==> src/rtl/spi_pkg.sv <==
// -----------------------------------------------------------------------------
// spi_pkg
// Shared constants and types for the SPI mode-0 target: SPI mode encoding,
// byte and bit-counter widths, the default fill byte, and the frame state type.
// -----------------------------------------------------------------------------
package spi_pkg;

    // {CPOL, CPHA}; CPOL also gives the idle level of sclk.
    localparam logic [1:0] SPI_MODE0 = 2'b00;

    localparam int BYTE_W    = 8;
    localparam int BIT_CNT_W = $clog2(BYTE_W);

    localparam logic [BYTE_W-1:0] DEFAULT_FILL_BYTE = 8'hFF;

    typedef enum logic {
        ST_IDLE,
        ST_SELECT
    } spi_state_e;

endpackage

==> src/rtl/spi_sync_edge.sv <==
// -----------------------------------------------------------------------------
// spi_sync_edge
// Brings one asynchronous pin into the clk domain through SYNC_STAGES flops
// (minimum 2) and flags its edges against one further registered copy.
//
// Ports:
//   clk       in   system clock
//   rst       in   asynchronous active-high reset (chain returns to RESET_VAL)
//   async_in  in   asynchronous pin
//   sync_out  out  synchronized level
//   rise      out  one-cycle pulse on a synchronized 0->1 transition
//   fall      out  one-cycle pulse on a synchronized 1->0 transition
// -----------------------------------------------------------------------------
module spi_sync_edge #(
    parameter int   SYNC_STAGES = 2,
    parameter logic RESET_VAL   = 1'b0
) (
    input  logic clk,
    input  logic rst,
    input  logic async_in,
    output logic sync_out,
    output logic rise,
    output logic fall
);

    logic [SYNC_STAGES-1:0] sync_q, sync_d;
    logic                   prev_q, prev_d;

    always_comb begin
        sync_d = {sync_q[SYNC_STAGES-2:0], async_in};
        prev_d = sync_q[SYNC_STAGES-1];
    end

    // NOTE: non-blocking assignments so every flop samples the pre-edge value
    // of its neighbour; blocking here would collapse the chain into one flop.
    always_ff @(posedge clk or posedge rst) begin
        if (rst) begin
            sync_q <= {SYNC_STAGES{RESET_VAL}};
            prev_q <= RESET_VAL;
        end else begin
            sync_q <= sync_d;
            prev_q <= prev_d;
        end
    end

    assign sync_out = sync_q[SYNC_STAGES-1];
    assign rise     = sync_out & ~prev_q;
    assign fall     = ~sync_out & prev_q;

endmodule

==> src/rtl/spi_target.sv <==
// -----------------------------------------------------------------------------
// spi_target
// SPI mode-0 (CPOL=0, CPHA=0, MSB first) responder. The SPI pins are
// oversampled in the clk domain; received bytes appear as one-cycle pulses and
// transmit bytes enter through a single valid/ready holding register.
//
// Ports:
//   clk, rst       system clock, asynchronous active-high reset
//   sclk, cs_n     SPI clock and active-low select from the controller (async)
//   mosi           controller-to-target data (async)
//   miso, miso_oe  target-to-controller data and its tristate enable
//   i_tx_data      next byte to transmit, qualified by i_tx_valid
//   o_tx_ready     holding register empty
//   o_rx_data      last complete received byte, o_rx_valid pulses per byte
//   o_frame_err    pulse when cs_n rises in the middle of a byte
//   o_busy         target selected
// -----------------------------------------------------------------------------
module spi_target
    import spi_pkg::*;
#(
    parameter int                SYNC_STAGES = 2,
    parameter logic [BYTE_W-1:0] FILL_BYTE   = DEFAULT_FILL_BYTE
) (
    input  logic              clk,
    input  logic              rst,
    input  logic              sclk,
    input  logic              cs_n,
    input  logic              mosi,
    output logic              miso,
    output logic              miso_oe,
    input  logic [BYTE_W-1:0] i_tx_data,
    input  logic              i_tx_valid,
    output logic              o_tx_ready,
    output logic [BYTE_W-1:0] o_rx_data,
    output logic              o_rx_valid,
    output logic              o_frame_err,
    output logic              o_busy
);

    logic sclk_rise, sclk_fall, sclk_level_unused;
    logic cs_rise, cs_fall, cs_n_level_unused;
    logic mosi_s, mosi_rise_unused, mosi_fall_unused;

    spi_sync_edge #(.SYNC_STAGES(SYNC_STAGES), .RESET_VAL(SPI_MODE0[1])) u_sync_sclk (
        .clk(clk), .rst(rst), .async_in(sclk),
        .sync_out(sclk_level_unused), .rise(sclk_rise), .fall(sclk_fall)
    );

    spi_sync_edge #(.SYNC_STAGES(SYNC_STAGES), .RESET_VAL(1'b1)) u_sync_cs_n (
        .clk(clk), .rst(rst), .async_in(cs_n),
        .sync_out(cs_n_level_unused), .rise(cs_rise), .fall(cs_fall)
    );

    spi_sync_edge #(.SYNC_STAGES(SYNC_STAGES), .RESET_VAL(1'b0)) u_sync_mosi (
        .clk(clk), .rst(rst), .async_in(mosi),
        .sync_out(mosi_s), .rise(mosi_rise_unused), .fall(mosi_fall_unused)
    );

    spi_state_e           state_q, state_d;
    logic [BIT_CNT_W-1:0] bit_cnt_q, bit_cnt_d;
    logic [BYTE_W-1:0]    rx_sh_q, rx_sh_d;
    logic [BYTE_W-1:0]    tx_sh_q, tx_sh_d;
    logic [BYTE_W-1:0]    hold_q, hold_d;
    logic                 hold_full_q, hold_full_d;
    logic [BYTE_W-1:0]    rx_data_q, rx_data_d;
    logic                 rx_valid_q, rx_valid_d;
    logic                 frame_err_q, frame_err_d;

    logic                 tx_load;
    logic                 tx_write;
    logic [BYTE_W-1:0]    tx_next;

    // A consume sees the holding register as it was before any same-cycle
    // write, so a write into an empty register lands after FILL_BYTE is taken.
    assign tx_next  = hold_full_q ? hold_q : FILL_BYTE;
    assign tx_write = i_tx_valid && !hold_full_q;

    // ---------------- FSM: state register ----------------
    always_ff @(posedge clk or posedge rst) begin
        if (rst) state_q <= ST_IDLE;
        else     state_q <= state_d;
    end

    // ---------------- FSM: next state ----------------
    // NOTE: every combinational output gets a default before any branch;
    // a path that leaves it unassigned would infer a latch.
    always_comb begin
        state_d = state_q;
        case (state_q)
            ST_IDLE:   if (cs_fall) state_d = ST_SELECT;
            ST_SELECT: if (cs_rise) state_d = ST_IDLE;
            default:   state_d = ST_IDLE;
        endcase
    end

    // ---------------- FSM: outputs ----------------
    always_comb begin
        miso    = 1'b1;
        miso_oe = 1'b0;
        o_busy  = 1'b0;
        if (state_q == ST_SELECT) begin
            miso    = tx_sh_q[BYTE_W-1];
            miso_oe = 1'b1;
            o_busy  = 1'b1;
        end
    end

    // ---------------- shift datapath and holding register ----------------
    always_comb begin
        bit_cnt_d   = bit_cnt_q;
        rx_sh_d     = rx_sh_q;
        tx_sh_d     = tx_sh_q;
        rx_data_d   = rx_data_q;
        rx_valid_d  = 1'b0;
        frame_err_d = 1'b0;
        tx_load     = 1'b0;

        case (state_q)
            ST_IDLE: begin
                // sclk edges while deselected, including one coincident with
                // the select edge, are ignored.
                bit_cnt_d = '0;
                if (cs_fall) tx_load = 1'b1;
            end
            ST_SELECT: begin
                if (cs_rise) begin
                    frame_err_d = (bit_cnt_q != '0);
                    bit_cnt_d   = '0;
                    rx_sh_d     = '0;
                end else if (sclk_rise) begin
                    rx_sh_d   = {rx_sh_q[BYTE_W-2:0], mosi_s};
                    bit_cnt_d = bit_cnt_q + 1'b1;
                    if (bit_cnt_q == BIT_CNT_W'(BYTE_W-1)) begin
                        rx_data_d  = rx_sh_d;
                        rx_valid_d = 1'b1;
                    end
                end else if (sclk_fall) begin
                    // Counter back at 0 after a falling edge means the byte
                    // just finished: fetch the next one instead of shifting.
                    if (bit_cnt_q != '0) tx_sh_d = tx_sh_q << 1;
                    else                 tx_load = 1'b1;
                end
            end
            default: ;
        endcase

        if (tx_load) tx_sh_d = tx_next;

        hold_d      = hold_q;
        hold_full_d = hold_full_q;
        if (tx_load)  hold_full_d = 1'b0;
        if (tx_write) begin
            hold_d      = i_tx_data;
            hold_full_d = 1'b1;
        end
    end

    always_ff @(posedge clk or posedge rst) begin
        if (rst) begin
            bit_cnt_q   <= '0;
            rx_sh_q     <= '0;
            tx_sh_q     <= '0;
            hold_q      <= '0;
            hold_full_q <= 1'b0;
            rx_data_q   <= '0;
            rx_valid_q  <= 1'b0;
            frame_err_q <= 1'b0;
        end else begin
            bit_cnt_q   <= bit_cnt_d;
            rx_sh_q     <= rx_sh_d;
            tx_sh_q     <= tx_sh_d;
            hold_q      <= hold_d;
            hold_full_q <= hold_full_d;
            rx_data_q   <= rx_data_d;
            rx_valid_q  <= rx_valid_d;
            frame_err_q <= frame_err_d;
        end
    end

    assign o_tx_ready  = !hold_full_q;
    assign o_rx_data   = rx_data_q;
    assign o_rx_valid  = rx_valid_q;
    assign o_frame_err = frame_err_q;

endmodule

==> config.mk <==
export PLATFORM = ihp-sg13g2
export DESIGN_NAME = spi_target
export DESIGN_NICKNAME = d
export VERILOG_FILES = /design/src/rtl/spi_pkg.sv /design/src/rtl/spi_sync_edge.sv /design/src/rtl/spi_target.sv
export SDC_FILE = /design/constraint.sdc
export NUM_CORES = 1
export LEC_CHECK = 0
export BUFFER_PORTS_ARGS = -buffer_cell sg13g2_buf_2
export CAP_MARGIN = 20
export CORE_MARGIN = 30
export CORE_UTILIZATION = 55
export DETAILED_ROUTE_END_ITERATION = 8
export PLACE_DENSITY = 0.85
export SLEW_MARGIN = 20
export SYNTH_ARGS = -nofsm -noshare
export SYNTH_HDL_FRONTEND = slang
export SYNTH_SLANG_ARGS = --single-unit
==> constraint.sdc <==
create_clock -name clk -period 1.29 [get_ports clk]
set_input_delay 0.1935 -clock clk [delete_from_list [all_inputs] [get_ports clk]]
set_output_delay 0.1935 -clock clk [all_outputs]
set_load 0.02 [all_outputs]
==> metrics.txt, run 1 <==
run status finished clean; post-route ant nets 0; Max Cap Viol 0; Peak Freq 849 MHz; minimum clock period 1.18 ns; Ports 28; Pre-antenna DRT Iters 3; Design Area, Final 0.00385 mm2; RD Place Congestion 0.513; post-synthesis simple-gate area fraction 0.0922; post-layout util 0.648; global-route usage over all layers 0.0357; maximum VDD drop 0.0121 V; sw frac 0.169; Data arrival, critical path 1.29 ns; Comb pwr share 0.147; WL/cell 25.1 um; die area 0.0194 mm2; sequential share of power 0.695; ant diodes 0; dpl cell area 0.00372 mm2; P_leak 154 nW; Layout area overhead 11.9%; Setup TNS 0 ns; Avg Inst Size Synth 23.3 um2; Worst Tran Pin Value 0.424 ns; post-cts resize count 0; worst endpoint required time 1.40 ns; largest family of logic cells by synthesized area multiplexers; grt ovf 0; RSZ-0062 raised after global routing false; Final period util 0.913; share of cells above drive strength 1 0.220; Slew Limit Fails 0; core area 0.00595 mm2; I/O Buffers 27; max-fanout violation count 0; critical path capture point type flop; clk buf depth 2; Yosys reg bits 46; post-synthesis xor/xnor area fraction 0.0126; num rows 20; startpoint types flop; vias in the first global route 1212; # clock sinks 46; 1st-iter DRT viols 88; post-synthesis mux area share 0.153; mapped cell area 0.00344 mm2; Switching Power 0.000584 W; Worst-Skew Late Latency 0.23 ns; hold_buf cts 0; first-pass GRT wire length 7.61 mm; flop-to-flop setup slack 0.11 ns; CP Max Fanout 8; worst hold path type input port to flop; root buf cell buf_4; Pint 0.00287 W; TritonCTS buffer count 9; fraction of the mapped netlist area in compound gates 0.0421; Die Y 139 um; Via-to-Cell Ratio 5.75; Final #Nets 205; die span in x 139 um; clock network power share 0.158; relative slew slack 0.831; Worst Skew 0.00388 ns; WS Path Type flop to flop; Final Power 0.00346 W; Mapped Nets 162; CTS tree built; Cells after Synth 148; synth unique cells 22; Routed WL 4.79 mm; largest net degree at the start of global routing 9; Clock transition at path regs 0.04 ns; power per cell area 897 mW/mm2; Yosys warning total 1; H-tree Lvls 3; Seq/Total Area, Yosys 0.654; antenna violations before repair 0; initial core utilization 0.579; DRC viols 0; # Taps 0; Via Count 1098; Hold Fails Final Rpt 0; final setup vio count 0; DP HPWL 3.77 mm
## what timing repair did
item                                    CTS  global route
endpoints found under the hold margin     0             0
endpoints found under the setup margin    0             3
setup buffers                             0             0
## stage by stage
| stage | worst slack (ns) | cells | hold WS (ns) |
|---|---|---|---|
| final | 0.112 | 191 | 0.0516 |
| after global routing | 0.0235 | 191 | 0.0308 |
| after CTS | 0.0956 | 192 | 0.0423 |
| after detailed placement | 0.111 | 181 | 0.186 |
| after global placement | 0.172 | 181 | 0.185 |
| after floorplan | 0.0853 | 148 | 0.184 |
## flip-flops by register name, indices dropped and copies added (netlist names)
signal	count
u_sync_sclk.sync_q	2
bit_cnt_q	3
o_rx_data	8
hold_q	8
o_rx_valid	1
u_sync_cs_n.prev_q	1
tx_sh_q	8
u_sync_cs_n.sync_q	2
u_sync_sclk.prev_q	1
hold_full_q	1
rx_sh_q	7
u_sync_mosi.sync_q	2
state_q	1
o_frame_err	1
## kinds of logic after synthesis
| logic type | Yosys count |
|---|---|
| AO/OA/AOI/OAI | 14 |
| multiplexers | 29 |
| flip-flops | 46 |
| AND/OR/NAND/NOR | 35 |
| buffers and inverters | 21 |
| XOR/XNOR | 3 |
## cell usage after synthesis
cell type / instances / area (um2)
xor2_1: 1 / 14.5
buf_8: 1 / 23.6
nand4_1: 1 / 10.9
inv_1: 14 / 76.2
and3_1: 1 / 12.7
a21oi_2: 1 / 14.5
nand2_1: 6 / 43.5
xnor2_1: 2 / 29.0
a22oi_1: 7 / 75.9
nand3_1: 3 / 27.2
mux2_1: 29 / 526
nor2_1: 5 / 36.3
nor2b_2: 2 / 25.4
buf_1: 4 / 29.0
a21oi_1: 2 / 18.1
dfrbpq_1: 46 / 2250
nor3_2: 1 / 16.3
o21ai_1: 4 / 36.3
buf_4: 2 / 29.0
nor2b_1: 4 / 36.3
and2_1: 1 / 9.07
nand2b_1: 11 / 99.8
## cell type report
cell class / instances / area, um2
repair buffers: 39 / 350
inverters: 14 / 76.2
flip-flops and latches: 46 / 2250
multi-input cells: 81 / 1030
clock inverters: 2 / 10.9
fillers: 286 / 2100
clock buffers: 9 / 131
## power by group through the flow
stage | clock (W) | sequential (W) | combinational, W
floorplan | 0 | 0.00239 | 0.000431
global placement | 0 | 0.00242 | 0.000498
detailed placement | 0 | 0.00243 | 0.000512
CTS | 0.000564 | 0.00241 | 0.000513
global route | 0.000615 | 0.00243 | 0.000557
finish | 0.000545 | 0.00240 | 0.000509
## metal layers
layer / global-route usage / vias up / wire length [um]
Metal1: - / 613 / -
Metal3: 0.0603 / 8 / 2260
Metal4: 0 / 0 / 38
Metal2: 0.0851 / 477 / 2490
Metal5: 0 / - / 0
## worst paths after layout
check	startpoint	to	depth (start not counted)
worst min register to register	u_sync_sclk.sync_q[0]$_DFF_PP0_	u_sync_sclk.sync_q[1]$_DFF_PP0_	0
worst max register to register	bit_cnt_q[0]$_DFFE_PP0P_	tx_sh_q[5]$_DFFE_PP0P_	5
worst max-delay path	bit_cnt_q[0]$_DFFE_PP0P_	tx_sh_q[5]$_DFFE_PP0P_	5
worst min-delay path	mosi	u_sync_mosi.sync_q[0]$_DFF_PP0_	1
min in group asynchronous	rst	rx_sh_q[2]$_DFFE_PP0P_	2
max in group asynchronous	rst	u_sync_sclk.sync_q[1]$_DFF_PP0_	4
## worst max-delay path, cell delays in order, from the launching register on
cell and delay [ns]:
dfrbpq_1 0.24, nor3_2 0.07, nand3_1 0.06, nand3_1 0.36
mux2_1 0.22, mux2_1 0.11
## layout by cell type, fill, tap and decap left out, drive strengths merged, types with 3 or more instances in the layout
master and n:
buf 48, a22oi 7, nand2b 11, mux2 29
o21ai 4, dfrbpq 46, nand3 3, inv 16
nor2 5, nor2b 6, nand2 6, a21oi 3
(Power assumes the default switching activity.)
==> run 2: changes to the inputs <==
--- a/config.mk
+++ b/config.mk
@@ -11,6 +11,7 @@
 export CORE_UTILIZATION = 55
 export DETAILED_ROUTE_END_ITERATION = 8
 export PLACE_DENSITY = 0.85
+export SETUP_SLACK_MARGIN = 0.4
 export SLEW_MARGIN = 20
 export SYNTH_ARGS = -nofsm -noshare
 export SYNTH_HDL_FRONTEND = slang
==> run 2 against run 1 <==
Maximum frequency is 4.9% higher. Critical path depth is 7 higher. Design area is 10% higher. Die area unchanged. Combinational power grew 27%. Via count rose by 17%. Non-clock buffer count increased by 31. Clock skew grew 0.0020 ns. Clock power is 12% higher. Routed wire length is 16% higher. Utilization up 6.6 points. Flip-flop and latch count did not move. Largest cell class unchanged. Largest power group unchanged.
==> metrics.txt, run 2 (synthesized netlist as in run 1, its figures left out) <==
run status finished clean; largest net degree at the start of global routing 9; Pint 0.00302 W; Data arrival, critical path 1.24 ns; Via Count 1280; Setup TNS 0 ns; 1st-iter DRT viols 78; Worst-Skew Late Latency 0.23 ns; number of fill cells 256; sequential share of power 0.657; vias in the first global route 1327; TritonCTS buffer count 9; I/O Buffers 27; CTS tree built; ant diodes 0; slowest stage cell on the critical path dfrbpq_2; minimum clock period 1.12 ns; DP HPWL 3.91 mm; grt ovf 0; P_leak 139 nW; die area 0.0194 mm2; worst endpoint required time 1.41 ns; Worst Skew 0.00583 ns; Routed WL 5.55 mm; Layout area overhead 23.3%; # Taps 0; dpl ws 0.124 ns; max-fanout violation count 0; maximum VDD drop 0.00636 V; first-pass GRT wire length 8.40 mm; flop-to-flop setup slack 0.17 ns; Comb pwr share 0.176; clock network power share 0.166; WL/cell 24.4 um; post-route ant nets 0; Switching Power 0.000645 W; # clock sinks 46; root buf cell buf_4; power per cell area 864 mW/mm2; core area 0.00595 mm2; final setup vio count 0; most used cell, CP buf_1; Via-to-Cell Ratio 5.64; dpl cell area 0.00371 mm2; WS Path Type flop to flop; commonest cells after routing, fill and taps aside buf_1, dfrbpq_1, buf_2; Slew Limit Fails 0; share of cells above drive strength 1 0.295; die span in x 139 um; Max Cap Viol 0; relative slew slack 0.907; sw frac 0.176; CP Max Fanout 2; Ports 28; critical path capture point type flop; num rows 20; RD Place Congestion 0.510; initial core utilization 0.579; worst hold path type input port to flop; Hold Fails Final Rpt 0; Peak Freq 890 MHz; Worst Tran Pin Value 0.234 ns; Pre-antenna DRT Iters 4; Crit path largest cell delay 0.19 ns; antenna violations before repair 0; H-tree Lvls 3; hold_buf cts 0; global-route usage over all layers 0.0394; startpoint types flop; Clock transition at path regs 0.05 ns; Die Y 139 um; Final period util 0.871; DRC viols 0; Final #Nets 236; RSZ-0062 raised after global routing true; clk buf depth 2; Design Area, Final 0.00425 mm2; final setup margin 0.166 ns; cell breakdown of the critical path nor3_2 -> buf_1 -> buf_1 -> buf_2 -> buf_2 -> buf_1 -> buf_1 -> buf_1 -> buf_1 -> buf_1 -> buf_1 -> nor2_2
## run 2: worst max-delay path, delay by kind of cell, from the launching register on
kind	cells	cell delay, ns
and+or+nand+nor	2	0.14
buffers and inverters	10	0.68
DFF	1	0.19
## run 2: timing repair
item	in CTS	in global routing
pin swaps	5	8
resized for setup	20	9
setup buffers	19	11
endpoints found under the setup margin	28	27
## run 2: area by class of cell
type | count | area (um2) | area share
multi-input combinational | 81 | 1050 | 0.247
inverter | 14 | 81.6 | 0.0192
clock inverter | 2 | 10.9 | 0.00256
clock buffer | 14 | 167 | 0.0393
timing repair buffer | 70 | 670 | 0.158
sequential | 46 | 2270 | 0.535
## run 2: through the flow
| stage | total power [W] | utilization | hold slack [ns] | instances |
|---|---|---|---|---|
| 2_1_floorplan | 0.00282 | - | 0.184 | 148 |
| 3_3_place_gp | 0.00292 | 0.623 | 0.186 | 181 |
| 3_5_place_dp | 0.00295 | 0.623 | 0.188 | 181 |
| 4_1_cts | 0.00364 | 0.691 | 0.0379 | 216 |
| 5_1_grt | 0.00381 | 0.713 | 0.0231 | 227 |
| 6_report | 0.00367 | 0.713 | 0.0461 | 227 |
## run 2: final timing paths
path,from,cells after the start,endpoint
min reg2reg,u_sync_sclk.sync_q[0]$_DFF_PP0_,0,u_sync_sclk.sync_q[1]$_DFF_PP0_
max,bit_cnt_q[1]$_DFFE_PP0P_,12,o_frame_err$_DFF_PP0_
min,mosi,1,u_sync_mosi.sync_q[0]$_DFF_PP0_
max in group asynchronous,rst,4,u_sync_sclk.sync_q[0]$_DFF_PP0_
min in group asynchronous,rst,2,rx_sh_q[1]$_DFFE_PP0P_
max reg2reg,bit_cnt_q[1]$_DFFE_PP0P_,12,o_frame_err$_DFF_PP0_
## run 2: power by group through the flow
stage                     sequential [W]  clock (W)  combinational [W]
after floorplan                  0.00239          0           0.000431
final                            0.00241   0.000611           0.000646
after detailed placement         0.00243          0           0.000519
after global placement           0.00242          0           0.000497
after global routing             0.00244   0.000677           0.000693
after CTS                        0.00242   0.000626           0.000598
## run 2: routing by layer
metal,wire length (um),part of all wire,track usage,vias to the layer above
Metal2,2950,0.53,0.0971,574
Metal3,2440,0.44,0.0631,25
Metal1,-,-,-,681
Metal4,156,0.028,0.00116,0
Metal5,0,0,0,-
